--- src/rtl/multibyte_add_sequencer.sv ---
// Byte-serial multi-byte add/subtract through one shared 8-bit adder.
// Operands in and results out via valid/ready handshakes.
module parallel_adder #(
  parameter int WIDTH = 8
) (
  input  logic [WIDTH-1:0] a,
  input  logic [WIDTH-1:0] b,
  input  logic             cin,
  output logic [WIDTH-1:0] sum,
  output logic             cout
);

  always_comb begin
    logic c;
    c   = cin;
    sum = '0;
    for (int i = 0; i < WIDTH; i++) begin
      sum[i] = a[i] ^ b[i] ^ c;
      c      = (a[i] & b[i]) | (c & (a[i] ^ b[i]));
    end
    cout = c;
  end

endmodule

module multibyte_add_sequencer #(
  parameter int NBYTES = 4
) (
  input  logic                  clk,
  input  logic                  rst,
  input  logic                  in_valid,
  output logic                  in_ready,
  input  logic [8*NBYTES-1:0]   op_a,
  input  logic [8*NBYTES-1:0]   op_b,
  input  logic                  op_sub,
  input  logic                  op_cin,
  output logic                  out_valid,
  input  logic                  out_ready,
  output logic [8*NBYTES-1:0]   res_sum,
  output logic                  res_cout,
  output logic                  res_ovf,
  output logic                  busy
);

  localparam int W  = 8 * NBYTES;
  localparam int IW = $clog2(NBYTES);
  localparam logic [IW-1:0] LAST = IW'(NBYTES - 1);

  typedef enum logic [1:0] {
    IDLE,
    RUN,
    DONE
  } state_t;

  state_t          state;
  logic [W-1:0]    a_q;
  logic [W-1:0]    b_q;
  logic            carry;
  logic [IW-1:0]   idx;
  logic [7:0]      a_sl;
  logic [7:0]      b_sl;
  logic [7:0]      sum;
  logic            cout;

  assign a_sl = a_q[8*idx +: 8];
  assign b_sl = b_q[8*idx +: 8];

  parallel_adder #(
    .WIDTH(8)
  ) u_add (
    .a   (a_sl),
    .b   (b_sl),
    .cin (carry),
    .sum (sum),
    .cout(cout)
  );

  always_ff @(posedge clk or posedge rst) begin
    if (rst) begin
      state     <= IDLE;
      a_q       <= '0;
      b_q       <= '0;
      carry     <= 1'b0;
      idx       <= '0;
      in_ready  <= 1'b1;
      out_valid <= 1'b0;
      busy      <= 1'b0;
      res_sum   <= '0;
      res_cout  <= 1'b0;
      res_ovf   <= 1'b0;
    end else begin
      unique case (state)
        IDLE: begin
          if (in_valid) begin
            a_q      <= op_a;
            b_q      <= op_sub ? ~op_b : op_b;
            carry    <= op_sub | op_cin;
            idx      <= '0;
            res_sum  <= '0;
            in_ready <= 1'b0;
            busy     <= 1'b1;
            state    <= RUN;
          end
        end
        RUN: begin
          res_sum[8*idx +: 8] <= sum;
          carry               <= cout;
          idx                 <= idx + 1'b1;
          if (idx == LAST) begin
            // top slice: sign bits of A/B' live in this slice
            res_cout  <= cout;
            res_ovf   <= (a_q[W-1] == b_q[W-1]) &&
                         (sum[7] != a_q[W-1]);
            out_valid <= 1'b1;
            state     <= DONE;
          end
        end
        DONE: begin
          if (out_ready) begin
            out_valid <= 1'b0;
            in_ready  <= 1'b1;
            busy      <= 1'b0;
            state     <= IDLE;
          end
        end
        default: state <= IDLE;
      endcase
    end
  end

endmodule
--- config.mk ---
export PLATFORM = asap7
export DESIGN_NAME = multibyte_add_sequencer
export DESIGN_NICKNAME = d
export VERILOG_FILES = /design/src/rtl/multibyte_add_sequencer.sv
export SDC_FILE = /design/constraint.sdc
export NUM_CORES = 1
export LEC_CHECK = 0
export BUFFER_PORTS_ARGS = -buffer_cell BUFx4_ASAP7_75t_R
export CAP_MARGIN = 20
export CORE_ASPECT_RATIO = 0.7
export CORE_MARGIN = 1.2
export CORE_UTILIZATION = 35
export CORNER = BC
export DETAILED_ROUTE_END_ITERATION = 8
export PLACE_DENSITY = 0.57
export SLEW_MARGIN = 10
export SYNTH_ARGS = -nofsm -noshare
export SYNTH_HDL_FRONTEND = slang
export SYNTH_SLANG_ARGS = --single-unit
export TNS_END_PERCENT = 5
--- constraint.sdc ---
# times in ps, capacitances in fF
create_clock -name clk -period 573 [get_ports clk]
set_clock_uncertainty 10 [all_clocks]
set_input_delay 28.65 -clock clk [delete_from_list [all_inputs] [get_ports clk]]
set_output_delay 28.65 -clock clk [all_outputs]
set_load 2 [all_outputs]
--- asap7_excerpts/config.mk ---
# Excerpt of asap7/config.mk
# The design's config.mk overrides what is set with ?=.
export DONT_USE_CELLS          = *x1p*_ASAP7* *xp*_ASAP7*
export DONT_USE_CELLS          += SDF* ICG*
export IO_PLACER_H             ?= M4
export IO_PLACER_V             ?= M5
export MIN_ROUTING_LAYER       ?= M2
export MIN_CLK_ROUTING_LAYER   ?= M4
export MAX_ROUTING_LAYER       ?= M7
--- asap7_excerpts/tech.lef ---
# Excerpt of asap7/lef/asap7_tech_1x_201209.lef
LAYER M2
  TYPE ROUTING ;
  DIRECTION HORIZONTAL ;
  WIDTH 0.018 ;
  PITCH 0.045 0.036 ;
END M2
LAYER M3
  TYPE ROUTING ;
  DIRECTION VERTICAL ;
  PITCH 0.036 ;
  WIDTH 0.018 ;
END M3
LAYER M4
  TYPE ROUTING ;
  DIRECTION HORIZONTAL ;
  PITCH 0.048 ;
  WIDTH 0.024 ;
END M4
LAYER M5
  TYPE ROUTING ;
  DIRECTION VERTICAL ;
  PITCH 0.048 ;
  WIDTH 0.024 ;
END M5
LAYER M6
  TYPE ROUTING ;
  DIRECTION HORIZONTAL ;
  PITCH 0.064 ;
  WIDTH 0.032 ;
END M6
LAYER M7
  TYPE ROUTING ;
  DIRECTION VERTICAL ;
  PITCH 0.064 ;
  WIDTH 0.032 ;
  TYPE ROUTING ;
  DIRECTION VERTICAL ;
END M7
# Excerpt of asap7/lef/asap7sc7p5t_28_R_1x_220121a.lef
SITE asap7sc7p5t
  CLASS CORE ;
  SIZE 0.054 BY 0.270 ;
END asap7sc7p5t
--- asap7_excerpts/setRC.tcl ---
# Excerpt of asap7/setRC.tcl
# Resistance in kohm and capacitance in fF, per um of wire. Final timing uses extracted values instead.
set_layer_rc -layer M2 -resistance 4.62311E-02 -capacitance 1.84542E-01
set_layer_rc -layer M3 -resistance 3.63251E-02 -capacitance 1.53955E-01
set_layer_rc -layer M4 -resistance 2.03083E-02 -capacitance 1.89434E-01
set_layer_rc -layer M5 -resistance 1.93005E-02 -capacitance 1.71593E-01
set_layer_rc -layer M6 -resistance 1.18619E-02 -capacitance 1.76146E-01
set_layer_rc -layer M7 -resistance 1.25311E-02 -capacitance 1.47030E-01
set_wire_rc -signal -resistance 3.23151E-02 -capacitance 1.73323E-01
set_wire_rc -clock -resistance 5.13971E-02 -capacitance 1.44549E-01
--- asap7_excerpts/cells.lib ---
/* Excerpt of the cell library that the flow read, with its values unchanged. It holds, for a
   selection of cell families, the type with the most instances after synthesis (run 1). It also
   covers part of the worst setup path after synthesis (run 1). Delay tables are given for some arcs
   of that path. Of an arc's conditions, only those that set its delay on the path are kept. Units
   and nominal conditions, the same in each file, are given once. Other cells, attributes and tables
   are omitted. */
/* asap7/lib/NLDM/asap7sc7p5t_INVBUF_RVT_FF_nldm_220122.lib.gz */
library (asap7sc7p5t_INVBUF_RVT_FF_nldm_211120) {
  delay_model : table_lookup;
  capacitive_load_unit (1,ff);
  leakage_power_unit : "1pW";
  time_unit : "1ps";
  voltage_unit : "1V";
  nom_temperature : 0;
  nom_voltage : 0.77;
  operating_conditions (PVT_0P77V_0C) {
    process : 1;
    temperature : 0;
    voltage : 0.77;
  }
  cell (INVx1_ASAP7_75t_R) {
    area : 0.04374;
    leakage_power () {
      value : 32.6162;
    }
    pin (Y) {
      direction : output;
      function : "!A";
    }
    pin (A) {
      direction : input;
      capacitance : 0.683716;
    }
  }
}
/* asap7/lib/NLDM/asap7sc7p5t_OA_RVT_FF_nldm_211120.lib.gz */
library (asap7sc7p5t_OA_RVT_FF_nldm_211120) {
  lu_table_template (delay_template_7x7_x1) {
    variable_1 : input_net_transition;
    variable_2 : total_output_net_capacitance;
  }
  cell (OA21x2_ASAP7_75t_R) {
    area : 0.10206;
    leakage_power () {
      value : 118.393;
    }
    pin (Y) {
      direction : output;
      function : "(A1 * B) + (A2 * B)";
      timing () {
        related_pin : "B";
        timing_sense : positive_unate;
        timing_type : combinational;
        when : "(A1 * !A2)";
        cell_rise (delay_template_7x7_x1) {
          index_1 ("5, 10, 20, 40, 80, 160, 320");
          index_2 ("1.44, 2.88, 5.76, 11.52, 23.04, 46.08, 92.16");
          values ( \
            "16.2206, 18.7715, 23.1502, 31.1067, 46.4611, 76.8978, 137.659", \
            "17.1387, 19.688, 24.067, 32.0298, 47.3849, 77.8255, 138.587", \
            "18.9316, 21.4773, 25.8598, 33.8223, 49.1643, 79.6105, 140.368", \
            "21.713, 24.3251, 28.7729, 36.8195, 52.1936, 82.6403, 143.418", \
            "25.7161, 28.3808, 32.8934, 40.9589, 56.4464, 86.9932, 147.727", \
            "31.0501, 33.8855, 38.5195, 46.6284, 62.1785, 92.6434, 153.608", \
            "37.5161, 40.666, 45.6937, 54.1401, 69.7116, 100.244, 161.192" \
          );
        }
      }
    }
    pin (A1) {
      direction : input;
      capacitance : 0.618357;
    }
    pin (A2) {
      direction : input;
      capacitance : 0.64849;
    }
    pin (B) {
      direction : input;
      capacitance : 0.636321;
    }
  }
}
/* asap7/lib/NLDM/asap7sc7p5t_SIMPLE_RVT_FF_nldm_211120.lib.gz */
library (asap7sc7p5t_SIMPLE_RVT_FF_nldm_250407) {
  lu_table_template (delay_template_7x7) {
    variable_1 : input_net_transition;
    variable_2 : total_output_net_capacitance;
  }
  cell (FAx1_ASAP7_75t_R) {
    area : 0.20412;
    pin (CON) {
      direction : output;
      function : "(!A * !B) + (!A * !CI) + (!B * !CI)";
      timing () {
        related_pin : "B";
        timing_sense : negative_unate;
        timing_type : combinational;
        when : "(A * !CI)";
        cell_fall (delay_template_7x7) {
          index_1 ("5, 10, 20, 40, 80, 160, 320");
          index_2 ("0.72, 1.44, 2.88, 5.76, 11.52, 23.04, 46.08");
          values ( \
            "12.1861, 15.2073, 21.0889, 32.6636, 55.6638, 101.554, 193.231", \
            "13.5649, 16.6264, 22.5406, 34.1489, 57.1813, 103.072, 194.743", \
            "16.4631, 19.5495, 25.5166, 37.1757, 60.2426, 106.16, 197.9", \
            "20.6092, 24.6017, 31.4497, 43.2832, 66.3856, 112.353, 204.113", \
            "25.8589, 31.0732, 40.0173, 54.7213, 78.7286, 124.796, 216.546", \
            "32.4544, 39.1303, 50.9079, 70.1177, 100.903, 149.663, 241.499", \
            "40.5591, 49.2932, 64.423, 89.4642, 129.897, 192.978, 291.575" \
          );
        }
      }
    }
    pin (SN) {
      direction : output;
      function : "(A * B * !CI) + (A * !B * CI) + (!A * B * CI) + (!A * !B * !CI)";
    }
    pin (A) {
      direction : input;
      capacitance : 2.04328;
    }
    pin (B) {
      direction : input;
      capacitance : 2.24198;
    }
    pin (CI) {
      direction : input;
      capacitance : 1.65129;
    }
  }
  cell (NAND2x1_ASAP7_75t_R) {
    area : 0.08748;
    cell_leakage_power : 73.0228;
    leakage_power () {
      value : 73.0228;
    }
    pin (Y) {
      direction : output;
      function : "(!A) + (!B)";
    }
    pin (A) {
      direction : input;
      capacitance : 1.07898;
    }
    pin (B) {
      direction : input;
      capacitance : 1.08055;
    }
  }
}
/* asap7/lib/NLDM/asap7sc7p5t_SEQ_RVT_FF_nldm_220123.lib */
library (asap7sc7p5t_SEQ_RVT_FF_nldm_220123) {
  cell (DFFASRHQNx1_ASAP7_75t_R) {
    area : 0.37908;
    leakage_power () {
      value : 190.671;
    }
    pin (QN) {
      direction : output;
      function : "IQN";
    }
    pin (CLK) {
      direction : input;
      capacitance : 0.503152;
    }
    pin (D) {
      direction : input;
      capacitance : 0.623429;
    }
    pin (RESETN) {
      direction : input;
      capacitance : 0.802909;
    }
    pin (SETN) {
      direction : input;
      capacitance : 1.16446;
    }
    ff (IQN,IQNN) {
      clear : "!SETN";
      clocked_on : "CLK";
      next_state : "!D";
      preset : "!RESETN";
    }
  }
}
-- The excerpt's cells in the synthesized netlist (run 1)
- instances and area (cell type ; count ; total area (sq um)):
    DFFASRHQNx1 ; 106 ; 40.182
    NAND2x1 ; 83 ; 7.261
    OA21x2 ; 69 ; 7.042
    INVx1 ; 64 ; 2.799
    FAx1 ; 8 ; 1.633
    types not in the excerpt (21) ; 196 ; 23.066
    all cells ; 526 ; 81.983

-- Cell delays on the worst setup path before layout (run 1)
OpenSTA, ideal clock, no wires.
- path type: reg-to-reg
- clock arrival at the launching flip-flop: 0.0 ps
- arc by arc (cell type ; pins ; transitions ; input slew (ps) ; load (fF) ; arc delay (ps) ; output arrival (ps)):
    DFFASRHQNx1 ; CLK -> QN ; rise -> fall ; 0.0 ; 0.69 ; 34.8 ; 34.8
    BUFx3 ; A -> Y ; fall -> fall ; 14.2 ; 4.69 ; 18.4 ; 53.2
    BUFx3 ; A -> Y ; fall -> fall ; 11.2 ; 9.30 ; 21.4 ; 74.7
    INVx2 ; A -> Y ; fall -> rise ; 18.4 ; 8.00 ; 18.3 ; 92.9
    AO21x1 ; A1 -> Y ; rise -> rise ; 26.8 ; 0.57 ; 14.8 ; 107.8
    OR2x2 ; B -> Y ; rise -> rise ; 7.3 ; 0.64 ; 12.9 ; 120.7
    OA21x2 ; B -> Y ; rise -> rise ; 5.9 ; 2.24 ; 17.8 ; 138.5
    FAx1 ; B -> CON ; rise -> fall ; 11.2 ; 1.65 ; 17.8 ; 156.3
    FAx1 ; CI -> CON ; fall -> rise ; 27.7 ; 0.68 ; 19.7 ; 176.0
    INVx1 ; A -> Y ; rise -> fall ; 28.9 ; 1.65 ; 12.1 ; 188.2
    FAx1 ; CI -> CON ; fall -> rise ; 14.8 ; 0.68 ; 16.2 ; 204.4
    INVx1 ; A -> Y ; rise -> fall ; 25.8 ; 1.65 ; 11.7 ; 216.0
    (+3 left out) ; - ; - ; - ; - ; - ; -
    INVx1 ; A -> Y ; rise -> fall ; 25.6 ; 1.65 ; 11.6 ; 271.3
    FAx1 ; CI -> CON ; fall -> rise ; 14.2 ; 0.68 ; 16.0 ; 287.3
    INVx1 ; A -> Y ; rise -> fall ; 25.6 ; 2.04 ; 12.9 ; 300.2
    FAx1 ; A -> CON ; fall -> rise ; 15.9 ; 0.68 ; 16.7 ; 316.9
    INVx1 ; A -> Y ; rise -> fall ; 25.1 ; 2.04 ; 12.8 ; 329.7
    FAx1 ; A -> CON ; fall -> rise ; 15.8 ; 1.33 ; 20.0 ; 349.7
    FAx1 ; CON -> SN ; rise -> fall ; 31.5 ; 0.58 ; 11.9 ; 361.6
    BUFx2 ; A -> Y ; fall -> fall ; 19.0 ; 6.11 ; 24.3 ; 385.9
    INVx1 ; A -> Y ; fall -> rise ; 18.3 ; 0.65 ; 8.0 ; 393.9
    AND3x1 ; C -> Y ; rise -> rise ; 9.3 ; 0.60 ; 17.3 ; 411.2
    OR3x1 ; B -> Y ; rise -> rise ; 8.8 ; 0.58 ; 11.2 ; 422.4
    AND2x2 ; B -> Y ; rise -> rise ; 6.2 ; 0.62 ; 13.5 ; 435.9
- arrival: 435.9 ps
- data required time: 548.4 ps
- path slack: 112.5 ps

==> results.json, run 1 <==
{
  "outcome": "completed",
  "grtUsagem2": 0.174,
  "yosys_warnings": 1,
  "areaGrowthSynthToFinish_pct": 30.1,
  "synth_cells": 526,
  "crit_family": "adder cells",
  "root_buffer": "BUFx4",
  "crit_arrival_ps": 540,
  "dieHeight_microns": 15.2,
  "period_share": 0.892,
  "cp.required_ps": 602,
  "worstSetupStartpointType": "register",
  "power_switching_mw": 0.827,
  "crit_path_end_kind": "register",
  "final_core_util": 0.472,
  "coreArea_sq_um": 226,
  "pwr-share-comb": 0.604,
  "clk_latency_ps": 52,
  "clkSinkCount": 106,
  "seq_area_frac_synth": 0.490,
  "setup_violations": 0,
  "slowest_delay_ps": 49,
  "path_cells": "BUFx3 > AND2x2 > AO21x1 > OR2x2 > OA21x2 > FAx1 > FAx1 > INVx1 > FAx1 > INVx1 > FAx1 > INVx1 > FAx1 > INVx1 > FAx1 > INVx1 > FAx1 > INVx1 > FAx1 > BUFx3 > INVx1 > AND3x1 > OR3x1 > AND2x2",
  "period_minus_slack_ps": 511,
  "path_max_fanout": 51,
  "peakVddDrop_v": 0.00599,
  "drc": 0,
  "m3_length_microns": 756,
  "relSlewSlack": 0.186,
  "final_area_sq_um": 107,
  "rsz0062_at_grt": "no",
  "finalNetCount": 895,
  "die_w_microns": 20.7,
  "m3_usage": 0.119,
  "max_freq_ghz": 1.96,
  "p_leak_nw": 53.5,
  "rows": 46,
  "grt_usage": 0.0682,
  "worstHoldStart": "op_b[18]",
  "synth_area_per_cell_sq_um": 0.156,
  "path_buf_inv": 9,
  "wl_m4_microns": 155,
  "antenna_left": 0,
  "layout.cells.most_common_list": "115 x BUFx4, 106 x DFFASRHQNx1, 106 x TIEHIx1",
  "async_reset_ff_frac": 1.00,
  "pwr-share-clk": 0.087,
  "cpMostUsedCell": "FAx1",
  "placed_cell_area_sq_um": 97.1,
  "htreeDepth": 3,
  "clk_pin_slew_ps": 25,
  "grt_max_degree": 109,
  "num_antenna_cells": 0,
  "power_density_nw_per_um2": 17800,
  "ys.flop_type": "DFFASRHQNx1",
  "seqPwrFrac": 0.309,
  "p_int_mw": 1.07,
  "ctsResizeCount": 0,
  "die-area_sq_um": 315,
  "numCtsBuffers": 9,
  "grt_busiest_layer": "M2",
  "tightest_slew_ps": 261,
  "p_sw_frac": 0.437,
  "pin_count": 107,
  "cp_slowest_cell": "DFFASRHQNx1",
  "dr.first_iter.drc_count": 101,
  "hpwl_microns": 1280,
  "hold_path_class": "in -> reg",
  "wl_m2_microns": 759,
  "synth_area_sq_um": 82.0,
  "maxCapViolCount": 0,
  "grt_use_m4": 0.0226,
  "drtPass1Iterations": 4,
  "final.setup.tns_ps": 0,
  "nFillCells": 1178,
  "cts_tree": "built",
  "slew_viol_final": 0,
  "crit_type": "reg -> reg",
  "portBuffers": 106,
  "routedWlPerCell_microns": 1.90,
  "final_common_cell": "BUFx4",
  "finalHoldViolCount": 0,
  "routed_wl_microns": 1740,
  "vias": 5683,
  "start_util": 0.363,
  "overflow": 0,
  "drive_gt1_frac": 0.454,
  "grt_pass1_wl_microns": 2750,
  "ys_ff_latch": 106,
  "grt_pass1_vias": 5350,
  "r2r-start": "idx[1]",
  "startpoint": "idx[1]",
  "ys_types": 26,
  "clock_path_buffers": 2,
  "viasPerCell": 6.22,
  "place_congestion": 0.530
}
-- power groups by stage --
stage | clock network (mW) | logic, mW | registers (mW)
floorplan | 0 | 0.921 | 0.573
global placement | 0 | 1.12 | 0.596
detailed placement | 0 | 1.13 | 0.595
CTS | 0.166 | 1.14 | 0.586
global route | 0.174 | 1.19 | 0.596
finish | 0.164 | 1.14 | 0.586
-- logic make-up (layout without fill, tap and decap cells) --
family,count (synthesis),in the layout,share of synthesized area
flip-flops,106,106,0.490
adder cells (fa/ha/maj),8,8,0.0199
buffers and inverters,103,294,0.0816
AND/OR/NAND/NOR,122,122,0.133
AO/OA/AOI/OAI,154,154,0.212
XOR/XNOR,32,32,0.0626
other,1,106,0.000534
-- cell type report --
class	instances	area (sq um)	share of cell area
inverters	67	3.00	0.0282
clock buffers	10	1.15	0.0108
well taps	92	2.68	0.0252
multi-input cells	316	35.1	0.329
repair buffers	211	18.6	0.174
tie cells	106	4.64	0.0435
flip-flops and latches	106	40.2	0.377
clock inverters	6	1.30	0.0122
-- worst paths after layout --
path,endpoint,slack (ps),cells past startpoint
setup / recovery,res_ovf,62,24
hold / removal,b_q[18],3,3
setup reg to reg,res_ovf,62,24
hold reg to reg,res_sum[4],29,1
max in group asynchronous,b_q[26],430,3
min in group asynchronous,a_q[9],4,2
-- per-stage QoR --
step                worst slack [ps]  power, mW  hold WS, ps  std cells
floorplan                        113       1.49         23.2        631
global placement                81.4       1.72         28.3        801
detailed placement              72.4       1.72         29.0        801
CTS                             67.9       1.90       0.0223        910
global route                    46.1       1.96       0.0720        914
finish                          61.7       1.89         3.43        914
-- synth_stat cells, types with 2 or more instances --
cell type,n,share of area
OA21x2,69,0.086
NAND2x1,83,0.089
BUFx2,12,0.011
NAND2x2,4,0.0071
AO21x1,20,0.021
OR3x1,7,0.0075
INVx2,2,0.0014
AND2x2,6,0.0064
AND3x1,4,0.0043
OAI21x1,17,0.024
DFFASRHQNx1,106,0.49
INVx1,64,0.034
OR4x1,2,0.0025
XOR2x2,32,0.063
FAx1,8,0.020
BUFx6f,9,0.016
OAI22x1,32,0.057
OA211x2,14,0.020
BUFx3,13,0.014
OR2x2,16,0.017
-- routing by layer --
layer / vias up / part of all wire
M5: 0 / 0.039
M7: - / 0
M2: 3167 / 0.44
M1: 2153 / -
M6: 0 / 0
M3: 307 / 0.43
M4: 56 / 0.089
-- tightest hold or removal path: stages --
cell and delay, ps:
BUFx4 15, XOR2x2 18, OA21x2 16
-- sequential cells by signal, indices dropped and copies added, names as in the netlist --
name       count
res_cout       1
res_ovf        1
idx            2
state          2
carry          1
out_valid      1
b_q           32
res_sum       32
a_q           32
in_ready       1
busy           1
-- repair_timing --
item	CTS	global route
hold buffers	93	4
endpoints found under the hold margin	60	4
setup buffers	0	0
No activity file was read; power rests on OpenSTA's default activity.
==> run 2: changes to the inputs <==
--- a/config.mk
+++ b/config.mk
@@ -12,7 +12,7 @@
 export CORE_UTILIZATION = 35
 export CORNER = BC
 export DETAILED_ROUTE_END_ITERATION = 8
-export PLACE_DENSITY = 0.57
+export PLACE_DENSITY = 0.63
 export SLEW_MARGIN = 10
 export SYNTH_ARGS = -nofsm -noshare
 export SYNTH_HDL_FRONTEND = slang
==> run 2 against run 1 <==
Non-clock buffer count down 4. Register-to-register slack better by 13 ps. Critical path depth down 2. Critical endpoint unchanged. Largest cell class unchanged. Largest power group unchanged.
==> results.json, run 2 (synthesis gave the netlist of run 1 again) <==
{
  "outcome": "completed",
  "clock_path_buffers": 2,
  "setup_violations": 0,
  "path_cells": "BUFx3 > INVx1 > OA211x2 > AO21x1 > FAx1 > INVx1 > FAx1 > INVx1 > FAx1 > INVx1 > FAx1 > INVx1 > FAx1 > INVx1 > FAx1 > INVx1 > FAx1 > BUFx3 > INVx1 > AND3x1 > OR3x1 > AND2x2",
  "portBuffers": 106,
  "period_minus_slack_ps": 498,
  "nFillCells": 1119,
  "vias": 5706,
  "maxCapViolCount": 0,
  "rows": 46,
  "num_antenna_cells": 0,
  "grt_max_degree": 135,
  "areaGrowthSynthToFinish_pct": 29.9,
  "finalHoldViolCount": 0,
  "slew_viol_final": 0,
  "worstSetupStartpointType": "register",
  "p_int_mw": 1.05,
  "final_common_cell": "BUFx4",
  "tightest_slew_ps": 242,
  "start_util": 0.363,
  "timing.hold.ws_ps": 2.22,
  "r2r-start": "idx[0]",
  "coreArea_sq_um": 226,
  "cp_slowest_cell": "OA211x2",
  "seqPwrFrac": 0.312,
  "dr.first_iter.drc_count": 193,
  "hpwl_microns": 1280,
  "viasPerCell": 6.27,
  "clk_pin_slew_ps": 24,
  "cts_tree": "built",
  "reg2reg_slack_ps": 75,
  "drtPass1Iterations": 3,
  "relSlewSlack": 0.245,
  "grt_pass1_vias": 5349,
  "multi_input_area_sq_um": 35.1,
  "htreeDepth": 3,
  "path_max_fanout": 21,
  "wl_m2_microns": 777,
  "place_congestion": 0.561,
  "slowest_delay_ps": 46,
  "crit_end": "res_ovf",
  "overflow": 0,
  "reg2regPathDepth": 22,
  "grt_pass1_wl_microns": 2820,
  "crit_path_end_kind": "register",
  "power_switching_mw": 0.836,
  "numCtsBuffers": 9,
  "die_w_microns": 20.7,
  "max_freq_ghz": 2.01,
  "setup_slack_ps": 74.9,
  "rsz0062_at_grt": "no",
  "peakVddDrop_v": 0.00809,
  "pin_count": 107,
  "cp.required_ps": 602,
  "layout.cells.most_common_list": "115 x BUFx4, 106 x DFFASRHQNx1, 106 x TIEHIx1",
  "totalPowerFinal_mw": 1.88,
  "cts_setup_buffers": 0,
  "startpoint": "idx[0]",
  "power_density_nw_per_um2": 17700,
  "routedWlPerCell_microns": 1.94,
  "drive_gt1_frac": 0.451,
  "seqCellArea_sq_um": 40.2,
  "reg_top3": "a_q (32), b_q (32), res_sum (32)",
  "die-area_sq_um": 315,
  "r2r_end": "res_ovf",
  "clk_latency_ps": 52,
  "p_sw_frac": 0.444,
  "hold_path_class": "in -> reg",
  "wl_m4_microns": 148,
  "period_share": 0.869,
  "pwr-share-comb": 0.607,
  "crit_type": "reg -> reg",
  "pre_cts_ws_ps": 81.3,
  "crit_arrival_ps": 527,
  "root_buffer": "BUFx4",
  "dieHeight_microns": 15.2,
  "final.setup.tns_ps": 0,
  "m3_length_microns": 790,
  "antenna_left": 0,
  "cpMostUsedCell": "INVx1",
  "finalNetCount": 891,
  "pwr-share-clk": 0.081,
  "clkSinkCount": 106,
  "p_leak_nw": 54.3,
  "grt_usage": 0.0696,
  "routed_wl_microns": 1770,
  "drc": 0
}
run 2: what timing repair did:
item,CTS,global route
endpoints found under the hold margin,51,9
resized for setup,0,0
hold buffers,84,9
run 2: layout make-up:
class / instances / area share
inverters: 67 / 0.0282
multi-input cells: 316 / 0.330
clock buffers: 9 / 0.00862
repair buffers: 207 / 0.177
well taps: 92 / 0.0252
flip-flops and latches: 106 / 0.377
clock inverters: 7 / 0.0108
tie cells: 106 / 0.0435
run 2: power groups by stage:
stage	Combinational, mW	Sequential [mW]	Clock [mW]
floorplan	0.921	0.573	0
global placement	1.11	0.595	0
detailed placement	1.13	0.595	0
CTS	1.14	0.586	0.156
global route	1.20	0.595	0.161
finish	1.14	0.586	0.153
run 2: metal layers:
metal  vias to the layer above  track usage  share of wire
M1                        2146            -              -
M2                        3194        0.178           0.44
M3                         315        0.125           0.45
M4                          51       0.0230          0.084
M5                           0       0.0165          0.029
M6                           0            0              0
M7                           -            0              0
run 2: worst min-delay path by stage:
| stage | startpoint | to | slack [ps] | cells after the start |
|---|---|---|---|---|
| floorplan | out_ready | state[1] | 23 | 2 |
| global placement | busy | busy | 28 | 1 |
| detailed placement | res_sum[11] | res_sum[11] | 29 | 1 |
| CTS | op_b[1] | b_q[1] | 0.02 | 3 |
| global route | op_b[25] | b_q[25] | 0.2 | 3 |
| finish | op_b[31] | b_q[31] | 2 | 3 |
run 2: through the flow:
| stage | cells | utilization | area, sq um |
|---|---|---|---|
| 6_report | 910 | 0.471 | 107 |
| 5_1_grt | 910 | 0.471 | 107 |
| 4_1_cts | 899 | 0.465 | 105 |
| 3_5_place_dp | 799 | 0.429 | 97.0 |
| 3_3_place_gp | 799 | 0.429 | 97.0 |
| 2_1_floorplan | 631 | - | 86.6 |
run 2: critical path: cells and delay by family, from the launching register on:
kind | cells | cell delay (ps)
and+or+nand+nor | 3 | 43
DFF | 1 | 43
adders and majority gates | 7 | 140
AOI/OAI and AO/OA | 2 | 67
buffers and inverters | 10 | 174
==> run 3: changes to the inputs <==
--- a/config.mk
+++ b/config.mk
@@ -13,6 +13,7 @@
 export CORNER = BC
 export DETAILED_ROUTE_END_ITERATION = 8
 export PLACE_DENSITY = 0.63
+export RECOVER_POWER = 50
 export SLEW_MARGIN = 10
 export SYNTH_ARGS = -nofsm -noshare
 export SYNTH_HDL_FRONTEND = slang
==> run 3 against run 2 <==
The run now ends with capacitance limit, slew limit unresolved. Cell area about the same. Clock power about the same. Core utilization about the same. Via count unchanged. Critical path type unchanged. Critical endpoint unchanged. Largest cell class unchanged. Largest power group unchanged.
==> results.json, run 3 (synthesis gave the netlist of run 1 again) <==
{
  "power_density_nw_per_um2": 17700,
  "tightest_slew_ps": 438,
  "timing.hold.ws_ps": 2.22,
  "finalHoldViolCount": 0,
  "layout.cells.most_common_list": "115 x BUFx4, 106 x DFFASRHQNx1, 106 x TIEHIx1",
  "final_common_cell": "BUFx4",
  "rows": 46,
  "antenna_left": 0,
  "final.setup.tns_ps": 0,
  "finalNetCount": 891,
  "root_buffer": "BUFx4",
  "hold_buffers": 84,
  "worstSetupStartpointType": "register",
  "r2r_end": "res_ovf",
  "dp_cells": 799,
  "clock_path_buffers": 2,
  "hold_path_class": "in -> reg",
  "die_w_microns": 20.7,
  "period_minus_slack_ps": 498,
  "portBuffers": 106,
  "maxCapViolCount": 1,
  "ctsResizeCount": 0,
  "num_antenna_cells": 0,
  "grt_pass1_vias": 5349,
  "die-area_sq_um": 315,
  "final_cells": 910,
  "numCtsBuffers": 9,
  "rsz0062_at_grt": "no",
  "dr.first_iter.drc_count": 193,
  "crit_end": "res_ovf",
  "period_share": 0.869,
  "routed_wl_microns": 1770,
  "drc": 0,
  "pin_count": 107,
  "hpwl_microns": 1280,
  "clk_latency_ps": 52,
  "drtPass1Iterations": 3,
  "cp.required_ps": 602,
  "totalPowerFinal_mw": 1.88,
  "routedWlPerCell_microns": 1.94,
  "cts_setup_buffers": 0,
  "reg_top3": "a_q (32), b_q (32), res_sum (32)",
  "startpoint": "idx[0]",
  "vias": 5706,
  "viasPerCell": 6.27,
  "areaGrowthSynthToFinish_pct": 29.8,
  "cts_tree": "built",
  "max_freq_ghz": 2.01,
  "placed_cell_area_sq_um": 97.0,
  "start_util": 0.363,
  "setup_violations": 0,
  "grt_max_degree": 135,
  "dieHeight_microns": 15.2,
  "overflow": 0,
  "reg2regPathDepth": 22,
  "r2r-start": "idx[0]",
  "p_leak_nw": 54.2,
  "crit_type": "reg -> reg",
  "relSlewSlack": -0.369,
  "slew_viol_final": 69,
  "htreeDepth": 3,
  "clkSinkCount": 106,
  "drive_gt1_frac": 0.449,
  "grt_usage": 0.0696,
  "final_area_sq_um": 106,
  "peakVddDrop_v": 0.00809,
  "reg2reg_slack_ps": 75,
  "violations": "capacitance limit, slew limit",
  "crit_arrival_ps": 527,
  "grt_pass1_wl_microns": 2820,
  "clk_pin_slew_ps": 24,
  "coreArea_sq_um": 226,
  "place_congestion": 0.561,
  "path_max_fanout": 21,
  "crit_path_end_kind": "register",
  "outcome": "finished, violations left"
}
## run 3: cell types whose count changed in the layout (fill, tap and decap cells not counted)
| cell | delta |
|---|---|
| INVx2 | -1 |
| BUFx3 | -1 |
| INVx1 | +2 |
| BUFx2 | +1 |
| INVx3 | -1 |
## run 3: how the worst min path moves through the flow
stage                     start     endpoint  slack, ps  depth (start not counted)
finish                 op_b[31]      b_q[31]          2                          3
global route           op_b[25]      b_q[25]        0.2                          3
CTS                     op_b[1]       b_q[1]       0.02                          3
detailed placement  res_sum[11]  res_sum[11]         29                          1
global placement           busy         busy         28                          1
floorplan             out_ready     state[1]         23                          2
## run 3: final cells by class
class / count / area (sq um)
clock buffers: 9 / 0.919
clock inverters: 7 / 1.15
fillers: 1119 / 120
inverters: 67 / 2.96
multi-input cells: 316 / 35.1
flip-flops and latches: 106 / 40.2
well taps: 92 / 2.68
tie cells: 106 / 4.64
repair buffers: 207 / 18.8
## run 3: layer usage
metal,up-vias,global-route usage,routed length (microns)
M1,2146,-,-
M2,3194,0.178,777
M3,315,0.125,790
M4,51,0.0230,148
M5,0,0.0165,51
M6,0,0,0
M7,-,0,0
## run 3: power by group
group | switching (mW) | total, mW | leakage (nW) | internal (mW)
clock network | 0.104 | 0.153 | 1.26 | 0.0485
logic | 0.616 | 1.14 | 40.3 | 0.526
registers | 0.115 | 0.587 | 12.6 | 0.471
## run 3: through the flow
stage	utilization	worst slack, ps
2_1_floorplan	-	113
3_3_place_gp	0.429	91.8
3_5_place_dp	0.429	81.3
4_1_cts	0.465	77.1
5_1_grt	0.471	55.7
6_report	0.471	74.9
## run 3: critical path, stage by stage, from the launching register on
cell	delay, ps
DFFASRHQNx1	43
BUFx3	26
INVx1	42
OA211x2	46
AO21x1	21
FAx1	19
INVx1	13
FAx1	17
INVx1	12
FAx1	17
INVx1	12
FAx1	17
INVx1	12
FAx1	17
INVx1	13
FAx1	17
INVx1	13
FAx1	36
BUFx3	23
INVx1	8
AND3x1	17
OR3x1	11
AND2x2	14
